$ cat config.mk
export PLATFORM = asap7
export DESIGN_NAME = aligned_ram
export DESIGN_NICKNAME = d
export VERILOG_FILES = /design/src/rtl/aligned_ram_pkg.sv /design/src/rtl/aligned_addr_check.sv /design/src/rtl/aligned_ram.sv
export SDC_FILE = /design/constraint.sdc
export NUM_CORES = 1
export LEC_CHECK = 0
export BUFFER_PORTS_ARGS = -buffer_cell BUFx2_ASAP7_75t_R
export CAP_MARGIN = 5
export CORE_AREA = 0.8 0.8 4.9 5.1
export CORNER = WC
export DETAILED_ROUTE_END_ITERATION = 12
export DIE_AREA = 0 0 5.7 5.9
export SYNTH_ARGS = -nofsm -noshare
export SYNTH_HDL_FRONTEND = slang
export SYNTH_SLANG_ARGS = --single-unit
export TNS_END_PERCENT = 5
$ cat constraint.sdc
# times in ps, capacitances in fF
create_clock -name clk -period 360 [get_ports clk]
set_input_delay 18 -clock clk [delete_from_list [all_inputs] [get_ports clk]]
set_output_delay 18 -clock clk [all_outputs]
set_load 10 [all_outputs]
$ cat src/rtl/aligned_ram_pkg.sv
// -----------------------------------------------------------------------------
// aligned_ram_pkg
// Shared types and constants for the aligned_ram store target.
//   DATA_W      : data word width (fixed at 32)
//   BYTE_OFF_W  : byte-offset bits within a word (2 -> 4-byte granule)
//   word_t      : one data word / one byte address
//   is_aligned  : true when a byte address falls on a word boundary
// -----------------------------------------------------------------------------
package aligned_ram_pkg;

  localparam int DATA_W     = 32;
  localparam int BYTE_OFF_W = 2;
  localparam int WORD_BYTES = DATA_W / 8;

  typedef logic [31:0] word_t;

  // Masking the full address keeps every bit referenced; only the
  // byte-offset bits can survive the mask.
  function automatic logic is_aligned(input word_t addr);
    return (addr & word_t'(WORD_BYTES - 1)) == '0;
  endfunction

endpackage

$ cat src/rtl/aligned_addr_check.sv
// -----------------------------------------------------------------------------
// aligned_addr_check
// Purely combinational decode of a byte address into a word index plus
// legality flags for the aligned_ram write port.
// Parameters:
//   DEPTH         number of 32-bit words (power of two, >= 2)
// Ports:
//   addr          in   32            byte address of the request
//   legal         out  1             aligned and in range
//   misaligned    out  1             addr[1:0] != 0
//   out_of_range  out  1             word address >= DEPTH
//   idx           out  $clog2(DEPTH) word index addr[$clog2(DEPTH)+1:2]
// -----------------------------------------------------------------------------
module aligned_addr_check
  import aligned_ram_pkg::*;
#(
  parameter int DEPTH = 256
) (
  input  word_t                      addr,
  output logic                       legal,
  output logic                       misaligned,
  output logic                       out_of_range,
  output logic [$clog2(DEPTH)-1:0]   idx
);

  localparam int AW = $clog2(DEPTH);
  localparam logic [31-BYTE_OFF_W:0] DEPTH_WORDS = (32-BYTE_OFF_W)'(DEPTH);

  // Compare the whole word address, not just the index bits, so that any
  // high address bit set is caught rather than aliasing onto a low word.
  assign misaligned   = !is_aligned(addr);
  assign out_of_range = addr[31:BYTE_OFF_W] >= DEPTH_WORDS;
  assign legal        = !misaligned && !out_of_range;
  assign idx          = addr[AW+BYTE_OFF_W-1:BYTE_OFF_W];

endmodule

$ cat src/rtl/aligned_ram.sv
// -----------------------------------------------------------------------------
// aligned_ram
// Word-addressed 32-bit write-only RAM taking a byte address. Only writes to
// 4-byte-aligned, in-range addresses update the array; any other write
// attempt raises a registered error flag one cycle later. Contents are read
// out by hierarchical reference to the internal array `mem`.
// Parameters:
//   DEPTH   number of 32-bit words (power of two, >= 2)
// Ports:
//   clk     in   1   rising-edge clock
//   rst_n   in   1   asynchronous active-low reset (clears error and mem)
//   wr_en   in   1   write request
//   addr    in   32  byte address of the write
//   wdata   in   32  write data
//   error   out  1   registered illegal-write flag
// Configuration:
//   ALIGNED_RAM_STICKY_ERR_EN  when defined, error stays set after the first
//                              illegal write until reset; otherwise error is
//                              a per-request pulse.
// -----------------------------------------------------------------------------
module aligned_ram
  import aligned_ram_pkg::*;
#(
  parameter int DEPTH = 256
) (
  input  logic  clk,
  input  logic  rst_n,
  input  logic  wr_en,
  input  word_t addr,
  input  word_t wdata,
  output logic  error
);

  localparam int AW = $clog2(DEPTH);

  word_t mem [DEPTH];

  logic          w_legal;
  logic          w_misaligned;
  logic          w_out_of_range;
  logic [AW-1:0] w_idx;
  logic          w_bad_req;
  logic          r_error;

  aligned_addr_check #(
    .DEPTH (DEPTH)
  ) u_addr_check (
    .addr         (addr),
    .legal        (w_legal),
    .misaligned   (w_misaligned),
    .out_of_range (w_out_of_range),
    .idx          (w_idx)
  );

  // Either fault on an actual request is reported; idle cycles never are.
  assign w_bad_req = wr_en && (w_misaligned || w_out_of_range);

  // NOTE: the array is cleared by the asynchronous reset, so it is built from
  // resettable flops rather than a RAM macro; a block RAM cannot be zeroed
  // in one cycle.
  always_ff @(posedge clk or negedge rst_n) begin
    if (!rst_n) begin
      for (int i = 0; i < DEPTH; i++) begin
        mem[i] <= '0;
      end
    end else if (wr_en && w_legal) begin
      mem[w_idx] <= wdata;
    end
  end

  // NOTE: state is assigned with <= so every flop samples pre-edge values;
  // blocking assignments here would create order-dependent simulation races.
  always_ff @(posedge clk or negedge rst_n) begin
    if (!rst_n) begin
      r_error <= 1'b0;
    end else begin
`ifdef ALIGNED_RAM_STICKY_ERR_EN
      r_error <= r_error || w_bad_req;
`else
      r_error <= w_bad_req;
`endif
    end
  end

  assign error = r_error;

endmodule

======== Word-level counts from Yosys, hierarchy flattened ========
Cells that the tools add are included.
cells by class
  magnitude comparators ................... 1
  reductions and logical operators ........ 4
operator list
  cell                                                   number
  logical NOT 32 bit                                     1
  >= comparator 30 x 9 -> 1 bit (second input constant)  1
  logical AND 1 bit                                      1
  logical NOT 1 bit                                      1
  logical OR 1 bit                                       1
word-level totals
  register bits ........................... 1
  bits of input ports ..................... 67
  output and inout port bits .............. 1
  logic and storage cells ................. 6

======== Depth between registers and ports, before layout ========
  word-level depth ........................ 4
  gate-level depth with buffers ........... 3

======== Hierarchy ========
A second synthesis with hierarchy kept.
unflattened totals
  cell total of the unflattened synthesis .. 22
  area total of the unflattened synthesis .. 2.202 um^2
by module, submodules not included
  module              times used  cells each  area an instance (um^2)  seq. area each (um^2)
  aligned_addr_check  1           18          1.633                    0.000
  aligned_ram         1           4           0.569                    0.379

======== Worst setup path after synthesis ========
No wires, ideal clock.
  path kind ............................... input port to flip-flop
  start ................................... in addr[10]
  end ..................................... reg r_error, in the netlist error
  library setup time ...................... 12.6 ps
  arrival ................................. 187.3 ps
  path slack .............................. 160.1 ps
  stages on the path ...................... 3
  path through ............................ OR4x1 > OR5x1 > OA31x2
between the ends
  cells in the longest elaborated chain, start to end .. 3
RTL lines
  element                        RTL line                  text
  start: declaration             aligned_ram.sv:29         input word_t addr,
  >= comparator 30 x 9 -> 1 bit  aligned_addr_check.sv:32  assign out_of_range = addr[31:BYTE_OFF_W] >= DEPTH_WORDS;
  logical OR 1 bit               aligned_ram.sv:56         assign w_bad_req = wr_en && (w_misaligned || w_out_of_range);
  logical AND 1 bit              aligned_ram.sv:56
  net w_bad_req                  aligned_ram.sv:42         logic w_bad_req;
  end signal: assignment         aligned_ram.sv:80         r_error <= w_bad_req;
  end: declaration               aligned_ram.sv:43         logic r_error;
The timed path passes the listed nets, and every way through them passes these cells.

======== Worst setup path after layout ========
  start ................................... in addr[13]
  end ..................................... reg r_error, in the netlist error
Same word-level chain as after synthesis.

==> metrics <==
CP max stage delay=76 ps; post-CTS repair timing setup buffer count=0; DR vias/cell=3.63; Post-Syn Instances=10; crit-path cells=BUFx2 -> OR4x1 -> OR5x1 -> OA31x2; CP Max Fanout=1; CP Data Required Time=347 ps; Final Cycle Share=63.5%; ANT cells=0; final setup violation count=0; RSZ-0062 raised after global routing=no; fin crit period=228 ps; Die Y=5.90 um; top cells by area, synth=DFFASRHQNx1, OR5x1, OR4x1; Pre-antenna DRT Iters=1; Top Ports=68; status=finished clean; setup slack after layout=132 ps; cts-stage hold buffer count=0; kind of critical path=input pin to register; Rows=15; vias post-DR=243; Syn. warnings=1; vias in the first global route=280; Syn-to-layout area delta=212%; Top delay family on crit path=simple AND/OR/NAND/NOR gates; net count after synthesis=77; clock-pin slew on the worst setup and hold paths=0.2 ps; first-pass GRT wire length=112 um; Max-slew headroom=74.4%; DR WL M4=14 um; cell area after synthesis=1.34 sq um; Leakage Power=34.1 nW; pwr dens=1720 mW/mm^2; Detail Route M3 WL=19 um; Worst EP arrival=216 ps; fin nets=106; Core Footprint=16.4 sq um; Max-Cap Viols=0; top routing layer used=M5; port buffer count=27; FMAX=4380 MHz; DRC violation count after routing=0; crit path max-delay cell type=OR5x1; Worst-Margin Slew=81.9 ps; Pins Over Slew Limit=0; wire per inst=1.07 um; Seq cells post-synth=1; Crit. End Element=register; CP Launch Type=input pin; GRT Util Overall=2.67%; wl on M2=32 um; share of layout cells above drive strength 1=75.7%; Yosys top cell area share=28.3%; Initial Util=8.18%; Final Hold Fails=0; Routed WL=72 um; total grt overflow=0; Die X=5.70 um; post-route ant nets=0; max FFs per register=1; HPWL Detailed=72.1 um; post-cts resize count=0; hold_ws=8.25 ps; hold crit path type=input pin to async pin; Die ar.=33.6 sq um; count of distinct cell types in the synthesized netlist=6; worst path bufs/invs=1; sequential fraction of the synthesis area=28.3%; setup_tns=0 ps; Fillers=95; largest net degree at the start of global routing=2; most frequent cells in the layout=BUFx2, OR4x1, OR5x1; worst vdd rail ir drop=510 uV; DRT iter0 DRCs=0; crit path from=addr[13]; Yosys top cell by area=DFFASRHQNx1; Mapped Avg Cell Area=0.134 sq um; Final Wtd Congestion=0.459; most common cell after layout, fill and taps aside=BUFx2; pre-CTS setup slack=128 ps
-- routing by layer --
metal	GRT usage, %	up-vias
M1	-	98
M2	6.02	108
M3	3.65	30
M4	2.09	7
M5	1.58	0
M6	0	0
M7	0	-
-- synthesized netlist by cell type, drive strengths merged --
library cell  n
OR4           3
OR5           3
DFFASRHQN     1
INV           1
OA31          1
TIEHI         1
-- report_power, final --
part | switching, mW | internal (mW)
sequential | 0.0000378 | 0.00221
clock | 0 | 0
combinational | 0.00159 | 0.00332
total | 0.00162 | 0.00553
-- stage by stage --
step	total power, mW	cells	util [%]	instance area (sq um)
after floorplan	0.00329	10	-	1.34
after global placement	0.00716	67	25.5	4.18
after detailed placement	0.00723	67	25.5	4.18
after CTS	0.00723	67	25.5	4.18
after global routing	0.00745	67	25.5	4.18
final	0.00718	67	25.5	4.18
-- path summary, 6_finish.rpt --
path                         end  slack (ps)  cells after the start
max                        error         132                      4
min                        error           8                      1
max in group asynchronous  error         339                      1
min in group clk           error          59                      2
-- cell families after synthesis --
kind of cell / count (synthesis) / synth area share (%)
AOI/OAI and AO/OA: 1 / 16.3
buffers and inverters: 1 / 3.26
DFF: 1 / 28.3
other: 1 / 3.26
and+or+nand+nor: 6 / 48.9
-- layout make-up --
class                   count  area, sq um  area share, %
well taps                  30        0.875           20.9
flip-flops and latches      1        0.379           9.06
repair buffers             27         1.97           47.0
inverters                   1       0.0437           1.05
tie cells                   1       0.0437           1.05
multi-input cells           7        0.875           20.9
No activity file was read; power rests on OpenSTA's default activity.
